## src/rtl/ball_rally_engine.sv

```systemverilog
// ball_rally_engine: split-field ball serve/bounce/handoff engine; HANDOFF_TIMEOUT_EN adds a TX timeout
module ball_rally_engine #(
  parameter int FIELD_W = 640,
  parameter int FIELD_H = 480,
  parameter int BALL_SIZE = 20,
  parameter int X_STEP = 10,
  parameter int GRAV_PERIOD = 4,
  parameter int BASE_TICKS = 270000,
  parameter int SERVE_Y = 220,
  parameter int VY_INIT = -3,
  parameter int VY_W = 8,
  parameter int SCORE_W = 4
`ifdef HANDOFF_TIMEOUT_EN
  , parameter int TIMEOUT_CYCLES = 2500000
`endif
) (
  input  logic                             clk_25MHZ,
  input  logic                             reset_n,
  input  logic                             start,
  input  logic                             collision,
  input  logic [9:0]                       paddle_speed,
  output logic [9:0]                       ball_x,
  output logic [9:0]                       ball_y,
  output logic                             ball_dir,
  output logic                             game_over,
  output logic [SCORE_W-1:0]               miss_count,
  output logic                             tx_valid,
  input  logic                             tx_ready,
  output logic [9:0]                       tx_y,
  output logic signed [VY_W-1:0]           tx_vy,
  output logic [$clog2(GRAV_PERIOD)-1:0]   tx_grav,
  output logic [1:0]                       tx_lvl,
  input  logic                             rx_valid,
  output logic                             rx_ready,
  input  logic [9:0]                       rx_y,
  input  logic signed [VY_W-1:0]           rx_vy,
  input  logic [$clog2(GRAV_PERIOD)-1:0]   rx_grav,
  input  logic [1:0]                       rx_lvl
);
  localparam int GW = $clog2(GRAV_PERIOD);
  localparam int TW = $clog2(BASE_TICKS + 1);
  localparam logic signed [VY_W-1:0] VPOS = VY_W'(2 ** (VY_W - 1) - 1);
  localparam logic signed [VY_W:0] VMAX = {1'b0, VPOS};
  localparam logic signed [10:0] YMAX = 11'(FIELD_H - 1);
  localparam logic [9:0] X_EDGE = 10'(FIELD_W - BALL_SIZE);

  typedef enum logic [1:0] {IDLE, RUN, TX, OVER} state_t;
  state_t st, st_nx;

  logic signed [VY_W-1:0] vy, vy_nx, vy_s, vy_neg;
  logic signed [VY_W:0] vy_inc;
  logic signed [10:0] y_s;
  logic [GW-1:0] grav, grav_nx, grav_s;
  logic [1:0] lvl, lvl_nx, spd_lvl, txl_nx;
  logic [TW-1:0] tick, tick_nx, per_raw, tick_last;
  logic [9:0] x_nx, y_nx, txy_nx;
  logic signed [VY_W-1:0] txvy_nx;
  logic [GW-1:0] txg_nx;
  logic [SCORE_W-1:0] miss_nx, miss_inc;
  logic dir_nx, txv_nx, wrap, hi, lo;
`ifdef HANDOFF_TIMEOUT_EN
  localparam int MW = $clog2(TIMEOUT_CYCLES + 1);
  logic [MW-1:0] tmo, tmo_nx;
`endif

  assign game_over = st == OVER;
  assign rx_ready  = st == IDLE || st == OVER;
  // Fast levels may shift the period to zero; treat that as one step per cycle.
  assign per_raw   = TW'(BASE_TICKS) >> lvl;
  assign tick_last = per_raw == '0 ? '0 : per_raw - TW'(1);
  assign spd_lvl   = paddle_speed < 10'd2 ? 2'd0 : paddle_speed < 10'd4 ? 2'd1 :
                     paddle_speed < 10'd8 ? 2'd2 : 2'd3;
  assign miss_inc  = &miss_count ? miss_count : miss_count + SCORE_W'(1);
  assign wrap      = grav == GW'(GRAV_PERIOD - 1);
  assign grav_s    = wrap ? '0 : grav + GW'(1);
  assign vy_inc    = {vy[VY_W-1], vy} + {{VY_W{1'b0}}, wrap};
  assign vy_s      = vy_inc > VMAX ? VPOS : vy_inc < -VMAX ? -VPOS : vy_inc[VY_W-1:0];
  assign vy_neg    = -vy_s;
  assign y_s       = $signed({1'b0, ball_y}) + 11'(vy);
  assign hi        = y_s >= YMAX;
  assign lo        = y_s <= 11'sd0;

  always_comb begin
    st_nx = st;
    x_nx = ball_x;
    y_nx = ball_y;
    vy_nx = vy;
    grav_nx = grav;
    lvl_nx = lvl;
    tick_nx = tick;
    dir_nx = ball_dir;
    miss_nx = miss_count;
    txv_nx = tx_valid;
    txy_nx = tx_y;
    txvy_nx = tx_vy;
    txg_nx = tx_grav;
    txl_nx = tx_lvl;
`ifdef HANDOFF_TIMEOUT_EN
    tmo_nx = tmo;
`endif
    case (st)
      IDLE, OVER: begin
        if (rx_valid) begin
          st_nx = RUN;
          x_nx = X_EDGE;
          y_nx = rx_y;
          vy_nx = rx_vy;
          grav_nx = rx_grav;
          lvl_nx = rx_lvl;
          dir_nx = 1'b0;
          tick_nx = '0;
        end else if (start) begin
          st_nx = RUN;
          x_nx = '0;
          y_nx = 10'(SERVE_Y);
          vy_nx = VY_W'(VY_INIT);
          grav_nx = '0;
          lvl_nx = '0;
          dir_nx = 1'b1;
          tick_nx = '0;
        end
      end
      RUN: begin
        if (collision && !ball_dir) begin
          dir_nx = 1'b1;
          tick_nx = '0;
          lvl_nx = spd_lvl;
        end else if (ball_dir && ball_x >= X_EDGE) begin
          st_nx = TX;
          txv_nx = 1'b1;
          txy_nx = ball_y;
          txvy_nx = vy;
          txg_nx = grav;
          txl_nx = lvl;
`ifdef HANDOFF_TIMEOUT_EN
          tmo_nx = '0;
`endif
        end else if (tick == tick_last) begin
          tick_nx = '0;
          if (!ball_dir && ball_x < 10'(X_STEP)) begin
            st_nx = OVER;
            x_nx = '0;
            y_nx = 10'(SERVE_Y);
            miss_nx = miss_inc;
          end else begin
            x_nx = ball_dir ? ball_x + 10'(X_STEP) : ball_x - 10'(X_STEP);
            grav_nx = grav_s;
            y_nx = hi ? 10'(FIELD_H - 1) : lo ? '0 : y_s[9:0];
            vy_nx = (hi || lo) ? vy_neg : vy_s;
          end
        end else begin
          tick_nx = tick + TW'(1);
        end
      end
      TX: begin
        if (tx_ready) begin
          st_nx = IDLE;
          txv_nx = 1'b0;
          x_nx = '0;
          y_nx = 10'(SERVE_Y);
        end
`ifdef HANDOFF_TIMEOUT_EN
        else if (tmo == MW'(TIMEOUT_CYCLES - 1)) begin
          st_nx = OVER;
          txv_nx = 1'b0;
          x_nx = '0;
          y_nx = 10'(SERVE_Y);
          miss_nx = miss_inc;
        end else begin
          tmo_nx = tmo + MW'(1);
        end
`endif
      end
      default: ;
    endcase
  end

  always_ff @(posedge clk_25MHZ or negedge reset_n) begin
    if (!reset_n) begin
      st <= IDLE;
      ball_x <= '0;
      ball_y <= 10'(SERVE_Y);
      vy <= VY_W'(VY_INIT);
      grav <= '0;
      lvl <= '0;
      tick <= '0;
      ball_dir <= 1'b1;
      miss_count <= '0;
      tx_valid <= 1'b0;
      tx_y <= '0;
      tx_vy <= '0;
      tx_grav <= '0;
      tx_lvl <= '0;
`ifdef HANDOFF_TIMEOUT_EN
      tmo <= '0;
`endif
    end else begin
      st <= st_nx;
      ball_x <= x_nx;
      ball_y <= y_nx;
      vy <= vy_nx;
      grav <= grav_nx;
      lvl <= lvl_nx;
      tick <= tick_nx;
      ball_dir <= dir_nx;
      miss_count <= miss_nx;
      tx_valid <= txv_nx;
      tx_y <= txy_nx;
      tx_vy <= txvy_nx;
      tx_grav <= txg_nx;
      tx_lvl <= txl_nx;
`ifdef HANDOFF_TIMEOUT_EN
      tmo <= tmo_nx;
`endif
    end
  end
endmodule

```

## config.mk

```make
export PLATFORM = ihp-sg13g2
export DESIGN_NAME = ball_rally_engine
export DESIGN_NICKNAME = d
export VERILOG_FILES = /design/src/rtl/ball_rally_engine.sv
export SDC_FILE = /design/constraint.sdc
export NUM_CORES = 1
export LEC_CHECK = 0
export ABC_AREA = 1
export BUFFER_PORTS_ARGS = -buffer_cell sg13g2_buf_2
export CORE_MARGIN = 24
export CORE_UTILIZATION = 40
export DETAILED_ROUTE_END_ITERATION = 10
export PLACE_DENSITY = 0.67
export SLEW_MARGIN = 20
export SYNTH_ARGS = -nofsm -noshare
export SYNTH_HDL_FRONTEND = slang
export SYNTH_SLANG_ARGS = --single-unit
```

## constraint.sdc

```tcl
create_clock -name clk_25MHZ -period 3.8 [get_ports clk_25MHZ]
set_input_delay 0.76 -clock clk_25MHZ [delete_from_list [all_inputs] [get_ports clk_25MHZ]]
set_output_delay 0.76 -clock clk_25MHZ [all_outputs]
set_load 0.03 [all_outputs]
```

# After elaboration in Yosys (flattened, before gate mapping)

Cells that the tools add are included.

Bits in registers: 81
Output and inout port bits: 50
Word-level logic and storage cells: 138

Add/sub/neg operators: 9
$lt $le $gt $ge: 9
Equality and inequality tests: 16
Shifts and indexed selects: 1
Mux-type cells: 66
Bitwise logic cells: 3
Reductions and logical operators: 20

Operators with widths:

| cell                    | count |
|---|---|
| $mux W10                | 17 |
| $mux W19                | 6 |
| $mux W8                 | 9 |
| $pmux W10 S3            | 2 |
| $pmux W19 S2            | 1 |
| $mux W2                 | 18 |
| $lt A10 B4 Y1 const B   | 2 |
| $add A19 B1 Y19 const B | 1 |
| $eq A19 B19 Y1          | 1 |
| $logic_not A19 Y1       | 1 |
| $shr A19 B2 Y19 const A | 1 |
| $sub A19 B1 Y19 const B | 1 |
| $pmux W8 S2             | 1 |
| $ne A2 B2 Y1 const B    | 7 |
| $ne A3 B3 Y1 const B    | 4 |
| $reduce_and A6 Y1       | 2 |
| $add A11 B8 Y11         | 1 |
| $ge A11 B10 Y1 const B  | 1 |
| $le A11 B1 Y1 const B   | 1 |
| $add A10 B4 Y10 const B | 1 |
| $ge A10 B10 Y1 const B  | 1 |
| $lt A10 B2 Y1 const B   | 1 |
| $lt A10 B3 Y1 const B   | 1 |
| $reduce_and A5 Y1       | 2 |
| other kinds (22)        | 41 |

# Depth between registers and ports, before layout

Gate-level depths: netlist of run 1.

Word-level depth: 12
Mapped depth: 22
Gate-level depth less buffers: 21

# Worst setup path after synthesis of run 1

No wires, ideal clock.

Kind: input -> register
Start: input rx_valid
End: register tick[18]
Setup time: 0.123 ns
Arrival time: 1.832 ns
Data required time: 3.677 ns
Setup slack: 1.845 ns
Stages on the path: 14
Cell sequence: nor3_1 nor2_1 nand2_1 buf_4 nor2_2 nand4_1 nor2_2 nand2_1 nor4_2 nand3_1 nor2_2 inv_1 o21ai_1 a21oi_1

Word-level cells in the longest chain between the ends: 2
Elaborated cells on any way between the ends: 4
Classes of those cells: eq/ne: 1; mux: 2; reduce/logical: 1

Ends and longest elaborated chain:

| what                                                        | line | RTL |
|---|---|---|
| start, declared                                             | 33   | `input logic rx_valid,` |
| $ne A3 B3 Y1 (no line) or $mux W19 (tied branches)          | --   |  |
| $reduce_and A3 Y1 (no line) or $pmux W19 S2 (tied branches) | --   |  |
| end signal, assigned                                        | 204  | `tick <= tick_nx;` |
| end, declared                                               | 55   | `logic [TW-1:0] tick, tick_nx, per_raw, tick_last;` |

Several ways; a longest one is shown, not always the timed one.
A chain may end at the register's enable or synchronous reset.

# Worst setup path in the final report of run 1

Start: register vy[0]
End: register vy[6]

Word-level cells in the longest chain between the ends: 11
Elaborated cells on any way between the ends: 16
Classes of those cells: add/sub: 3; order compare: 4; mux: 8; reduce/logical: 1

Ends and longest elaborated chain:

| what                   | line | RTL |
|---|---|---|
| start, declared        | 50   | `logic signed [VY_W-1:0] vy, vy_nx, vy_s, vy_neg;` |
| start signal, assigned | 183  | `vy <= VY_W'(VY_INIT);` |
| start signal, assigned | 201  | `vy <= vy_nx;` |
| $add A8 B2 Y9          | 76   | `assign vy_inc = {vy[VY_W-1], vy} + {{VY_W{1'b0}}, wrap};` |
| $lt A9 B8 Y1           | 77   | `assign vy_s = vy_inc > VMAX ? VPOS : vy_inc < -VMAX ? -VPOS : vy_inc[VY_W-1:0];` |
| $mux W8 (2 in series)  | 77   |  |
| $neg A8 Y8             | 78   | `assign vy_neg = -vy_s;` |
| $mux W8 (*)            | 149  | `vy_nx = (hi \|\| lo) ? vy_neg : vy_s;` |
| $mux W8 (*)            | 140  | `if (!ball_dir && ball_x < 10'(X_STEP)) begin` |
| $mux W8 (*)            | 138  | `end else if (tick == tick_last) begin` |
| $mux W8 (*)            | 128  | `end else if (ball_dir && ball_x >= X_EDGE) begin` |
| $mux W8 (*)            | 124  | `if (collision && !ball_dir) begin` |
| $pmux W8 S2 (*)        | 101  | `case (st)` |

Every way passes the cells marked *; elsewhere a longest branch is shown, timed or not. The select of a mux whose other input is x is not followed.

==> impl_metrics.json, run 1 <==
{
  "antenna_found_initial": 0,
  "total_power_w": 0.00487,
  "nets": 810,
  "rsz0062_at_grt": "false",
  "die_x_um": 197,
  "reg2reg_slack_ps": 1500,
  "drv_slew": 0,
  "routabilityCongestion": 0.552,
  "hold_violations": 0,
  "cts.sinks": 80,
  "fin_cells": 770,
  "grt_pass1_vias": 4592,
  "drv_fanout": 1,
  "multiInputGateArea_sq_um": 4100,
  "area.sequential_sq_um": 3920,
  "critPathArrivalTime_ps": 2480,
  "routed_wirelength_um": 19000,
  "insertedDiodeCount": 0,
  "period_share_pct": 60.6,
  "end_kind": "register",
  "syn_inst": 660,
  "yosysWarnings": 1,
  "netlist_area_sq_um": 8830,
  "layout_common_cells": "nand2_1 (108), inv_1 (96), buf_2 (85)",
  "worst_pin_slew_ps": 425,
  "fp.dieH_um": 197,
  "grt_overflow": 0,
  "critPathKind": "reg -> reg",
  "cp.required_ps": 3980,
  "syn_nets": 698,
  "layout_commonest_cell": "nand2_1",
  "place_hpwl_um": 15200,
  "place_area_sq_um": 9590,
  "clk_pin_slew_worst_paths_ps": 30,
  "placedCellCount": 753,
  "dieArea_sq_um": 38600,
  "first_iter_violations": 286,
  "firstDrtPassIters": 4,
  "finalInstanceArea_sq_um": 10300,
  "vias": 4621,
  "hold_class": "reg -> reg",
  "track_usage_pct": 6.68,
  "cap_violations": 0,
  "num_rows": 38,
  "maxSlewHeadroom_pct": 83.0,
  "core_area_sq_um": 21300,
  "nFillCells": 1290,
  "r2r_start": "vy[0]",
  "failed_checks": "fanout limit",
  "cp-start-kind": "register",
  "finalClockSkew_ps": 19.3,
  "period_needed_ps": 2300,
  "tritoncts": "done",
  "wl_per_cell_um": 24.7,
  "drive_gt1_share_pct": 16.6,
  "clock_latency_ps": 310,
  "cts-htree-levels": 4,
  "clock.fmax_ghz": 0.434,
  "grt_pass1_wl_um": 29800,
  "avgSynthCellArea_sq_um": 13.4,
  "cts_buffers": 17,
  "drt-vias-per-instance": 6.00,
  "syn2layout_area_growth_pct": 17.2,
  "cts.path.max_buffers": 2,
  "worstPathMaxFanout": 8,
  "cts_resized": 0,
  "hold-worst-slack_ps": 285,
  "nWellTaps": 0,
  "max_stage_delay_ps": 430,
  "tns_ps": 0,
  "setup_viol_count_final": 0,
  "cellLeakagePower_nw": 739,
  "grt_max_degree": 17,
  "ios": 88,
  "root_buffer": "buf_8",
  "drc": 0,
  "antenna_left": 0,
  "yosysSeqAreaShare_pct": 44.4,
  "vdd_drop_max_mv": 6.79,
  "port_buffers": 85,
  "cts_setup_buffers": 0,
  "status": "complete, but fails checks",
  "start_util_pct": 41.4,
  "cpMostUsedCell": "nand2_2",
  "critPathLaunch": "vy[0]",
  "postCtsHoldBufs": 0,
  "synth_seq_cells": 80,
  "synth_cell_types": 33,
  "cp_cell_sequence": "inv_4 > nand2_2 > o21ai_1 > nand2_1 > nand2_2 > nand2_2 > nand3_1 > nand3_1 > nand2_1 > nand2_1 > nand2_2 > nand2_2 > o21ai_1 > nand4_1 > buf_1 > nand3_1 > nand3_1 > a21oi_1",
  "power_density_nw_per_um2": 471,
  "critPathSlowestCell": "nand4_1",
  "hp-start": "tx_vy[5]"
}
==> worst paths after layout <==
check                                 to  cells past startpoint
worst max-delay path               vy[6]                     18
worst min-delay path            tx_vy[5]                      2
worst max register to register     vy[6]                     18
worst min register to register  tx_vy[5]                      2
max in group asynchronous        grav[1]                      4
min in group asynchronous        tick[5]                      1
==> report_power, final <==
| group | switching [W] | internal, W |
|---|---|---|
| logic | 0.00143 | 0.000751 |
| registers | 0.000193 | 0.00159 |
| clock network | 0.000273 | 0.000630 |
==> worst max-delay path: cells and delay by family, from the launching register on <==
| family | cells | cell delay [ps] |
|---|---|---|
| and+or+nand+nor | 13 | 1260 |
| AOI/OAI and AO/OA | 3 | 420 |
| buffers and inverters | 2 | 290 |
| DFF | 1 | 250 |
==> metrics by stage <==
stage / setup WS (ps) / utilization [%]
after floorplan: 1840 / -
after global placement: 1470 / 45.0
after CTS: 1480 / 48.6
after detailed placement: 1440 / 45.0
final: 1500 / 48.6
after global routing: 1280 / 48.6
==> routing by layer <==
layer   up-vias  GRT usage [%]  wire length (um)
Metal1     2411              -                 -
Metal2     2087           17.1             10100
Metal3      123           10.1              8110
Metal4        0          0.273               841
Metal5        -              0                 0
==> cell usage after synthesis (all sizes together) <==
library cell / count / area, sq um
nor2b: 4 / 36.3
tielo: 1 / 7.26
a21oi: 56 / 513
and3: 1 / 12.7
nand4: 11 / 120
nand2b: 7 / 63.5
buf: 25 / 245
dfrbpq: 80 / 3920
mux2: 3 / 54.4
nor3: 24 / 225
inv: 101 / 562
xor2: 8 / 116
nand3: 31 / 281
nor2: 85 / 650
nor4: 7 / 87.1
nand3b: 3 / 38.1
and2: 6 / 54.4
a22oi: 15 / 163
or4: 1 / 14.5
xnor2: 18 / 261
a21o: 4 / 50.8
nand2: 117 / 882
o21ai: 52 / 472
==> kinds of logic (layout without fill, tap and decap cells) <==
family / Yosys count / count (layout) / share of synthesized area, %
simple gates: 297 / 297 / 27.9
compound gates: 127 / 127 / 13.6
buf+inv: 126 / 236 / 9.15
flops: 80 / 80 / 44.4
xor+xnor: 26 / 26 / 4.27
mux: 3 / 3 / 0.617
other cells: 1 / 1 / 0.0822
==> flip-flops by register name (all words and copies together) (netlist names) <==
register and cells:
tx_grav 2, vy 8, tx_vy 8, tick 19, lvl 2, tx_valid 1
tx_lvl 2, tx_y 10, st 2, miss_count 4, grav 2, ball_x 9
ball_dir 1, ball_y 10
==> area by class of cell <==
type / instances / share of cell area [%]
Clock buffer: 17 / 7.24
Tie cell: 1 / 0.0702
Timing Repair Buffer: 118 / 9.77
Sequential cell: 80 / 37.9
Multi-Input combinational cell: 453 / 39.6
Inverter: 101 / 5.44
(Power assumes the default switching activity.)
==> inputs of run 2 (changes only) <==
Settings changed: PLACE_DENSITY 0.67 to 0.7.
Clock period 3.8 ns to 1.88 ns, I/O delays scaled along.
==> run 2 against run 1 <==
  * The run ends with fanout limit, setup timing unresolved
  * Final cell count grew 9.1%
  * Total power rose by 120%
  * Hold slack worse by 11 ps
  * Clock power increased by 100%
  * Register-to-register slack got worse by 1500 ps
  * Combinational power rose by 140%
  * Fmax is 22% higher
  * Critical path depth stayed put
  * Die area is the same
  * Global-route usage shrank 0.19 points
  * Sequential power up 100%
==> impl_metrics.json, run 2 (synthesis results as in run 1) <==
{
  "crit_family": "simple AND/OR/NAND/NOR gates",
  "setup_viol_count_final": 1,
  "start_util_pct": 41.4,
  "cp.required_ps": 2060,
  "cts.sinks": 80,
  "drv_slew": 0,
  "tritoncts": "done",
  "drc": 0,
  "reg2reg_slack_ps": -10,
  "rsz0062_at_grt": "true",
  "critPathCapture": "vy[1]",
  "grt_overflow": 0,
  "port_buffers": 85,
  "postCtsHoldBufs": 0,
  "layout_common_cells": "buf_2 (97), inv_1 (91), nand2_1 (89)",
  "ios": 88,
  "critPathBufInv": 6,
  "top_register": "tick",
  "critPathSlowestCell": "nand4_1",
  "largest_registers": "tick (19), ball_y (10), tx_y (10)",
  "vdd_drop_max_mv": 11.3,
  "r2r-end": "vy[1]",
  "antenna_found_initial": 0,
  "first_iter_violations": 224,
  "critPathArrivalTime_ps": 2070,
  "failed_checks": "fanout limit, setup timing",
  "end_kind": "register",
  "cpMostUsedCell": "buf_1",
  "clk_pin_slew_worst_paths_ps": 30,
  "cts_buffers": 17,
  "core_area_sq_um": 21300,
  "worst_pin_slew_ps": 315,
  "num_rows": 38,
  "worst-path-stages": 18,
  "routabilityCongestion": 0.528,
  "cp_cell_sequence": "nand2_2 > nor3_2 > nand3_1 > buf_2 > xor2_1 > nor4_2 > nand4_1 > buf_1 > buf_1 > buf_1 > buf_1 > buf_1 > nand2_2 > nand2_1 > nand3_1 > nand2_1 > nand2_1 > a21oi_1",
  "worstPathMaxFanout": 3,
  "grt_pass1_vias": 4637,
  "drive_gt1_share_pct": 22.6,
  "status": "complete, but fails checks",
  "maxSlewHeadroom_pct": 87.5,
  "fin_ws_ps": -10.7,
  "grt_pass1_wl_um": 29200,
  "fin_cells": 840,
  "hold_violations": 0,
  "finalClockSkew_ps": 10.2,
  "drv_fanout": 1,
  "drt-vias-per-instance": 5.69,
  "reg2reg_depth": 18,
  "period_share_pct": 101,
  "period_needed_ps": 1890,
  "grt_max_degree": 17,
  "insertedDiodeCount": 0,
  "die_x_um": 197,
  "root_buffer": "buf_8",
  "clock.fmax_ghz": 0.529,
  "firstDrtPassIters": 4,
  "cp-start-kind": "register",
  "cap_violations": 0,
  "largest_register_ffs": 19,
  "clock_latency_ps": 300,
  "cts-htree-levels": 4,
  "power_density_nw_per_um2": 955,
  "dieArea_sq_um": 38600,
  "layout_commonest_cell": "buf_2",
  "nets": 880,
  "track_usage_pct": 6.49,
  "vias": 4781,
  "routed_wirelength_um": 19300,
  "max_stage_delay_ps": 210,
  "fin_util_pct": 52.0,
  "r2r_start": "grav[0]",
  "placedCellCount": 782,
  "critPathKind": "reg -> reg",
  "critPathLaunch": "grav[0]",
  "antenna_left": 0,
  "fp.dieH_um": 197,
  "cellLeakagePower_nw": 700,
  "place_hpwl_um": 14900,
  "nFillCells": 1253,
  "syn2layout_area_growth_pct": 25.5,
  "wl_per_cell_um": 22.9,
  "nWellTaps": 0,
  "cts.path.max_buffers": 2,
  "hold_class": "in -> reg"
}
run 2: cell count changes in the layout (fill, tap and decap cells not counted), sizes merged:
cell,previous run,this run
buf,135,205
run 2: cell type report:
cell class | count | area (sq um) | area share, %
Clock buffer | 17 | 749 | 6.76
Sequential cell | 80 | 3940 | 35.5
Timing Repair Buffer | 188 | 1570 | 14.2
Multi-Input combinational cell | 453 | 4230 | 38.2
Inverter | 101 | 582 | 5.26
Tie cell | 1 | 7.26 | 0.0655
run 2: timing repair:
item | 4_1_cts | 5_1_grt
endpoints found under the setup margin | 5 | 39
setup buffers | 3 | 39
pin swaps | 3 | 40
resized for setup | 4 | 55
run 2: through the flow:
step / setup slack, ps / TNS [ps] / power, W / hold WS [ps] / instance area, sq um
finish: -10.7 / -10.7 / 0.0106 / 274 / 11100
global route: -149 / -1690 / 0.0113 / 265 / 11100
CTS: 9.64 / 0 / 0.0101 / 261 / 10600
detailed placement: -34.3 / -141 / 0.00816 / 281 / 9820
global placement: 14.1 / 0 / 0.00810 / 277 / 9820
floorplan: 57.0 / 0 / 0.00692 / 280 / 8830
run 2: worst reg2reg max path, stage by stage (launching register included):
cell,delay (ps)
dfrbpq_2,190
nand2_2,70
nor3_2,120
nand3_1,160
buf_2,120
xor2_1,110
nor4_2,140
nand4_1,210
buf_1,120
buf_1,70
buf_1,60
buf_1,60
buf_1,70
nand2_2,30
nand2_1,50
nand3_1,50
nand2_1,50
nand2_1,40
a21oi_1,60
run 2: worst min-delay path by stage:
stage	startpoint	endpoint	slack, ps	depth (start not counted)
2_1_floorplan	ball_y[3]	tx_y[3]	280	1
3_3_place_gp	tx_y[6]	tx_y[6]	280	2
3_5_place_dp	tx_grav[0]	tx_grav[0]	280	2
4_1_cts	rx_y[9]	ball_y[9]	260	3
5_1_grt	rx_y[9]	ball_y[9]	260	3
6_report	rx_y[9]	ball_y[9]	270	3
run 2: where the power goes:
group	switching, W	total (W)	internal [W]
clock network	0.000554	0.00183	0.00127
registers	0.000345	0.00358	0.00324
logic	0.00319	0.00517	0.00198
total	0.00409	0.0106	0.00649
run 2: routing by layer:
metal	global-route usage, %	wire length, um
Metal2	16.3	10300
Metal3	10.3	8320
Metal4	0	637
Metal5	0	0
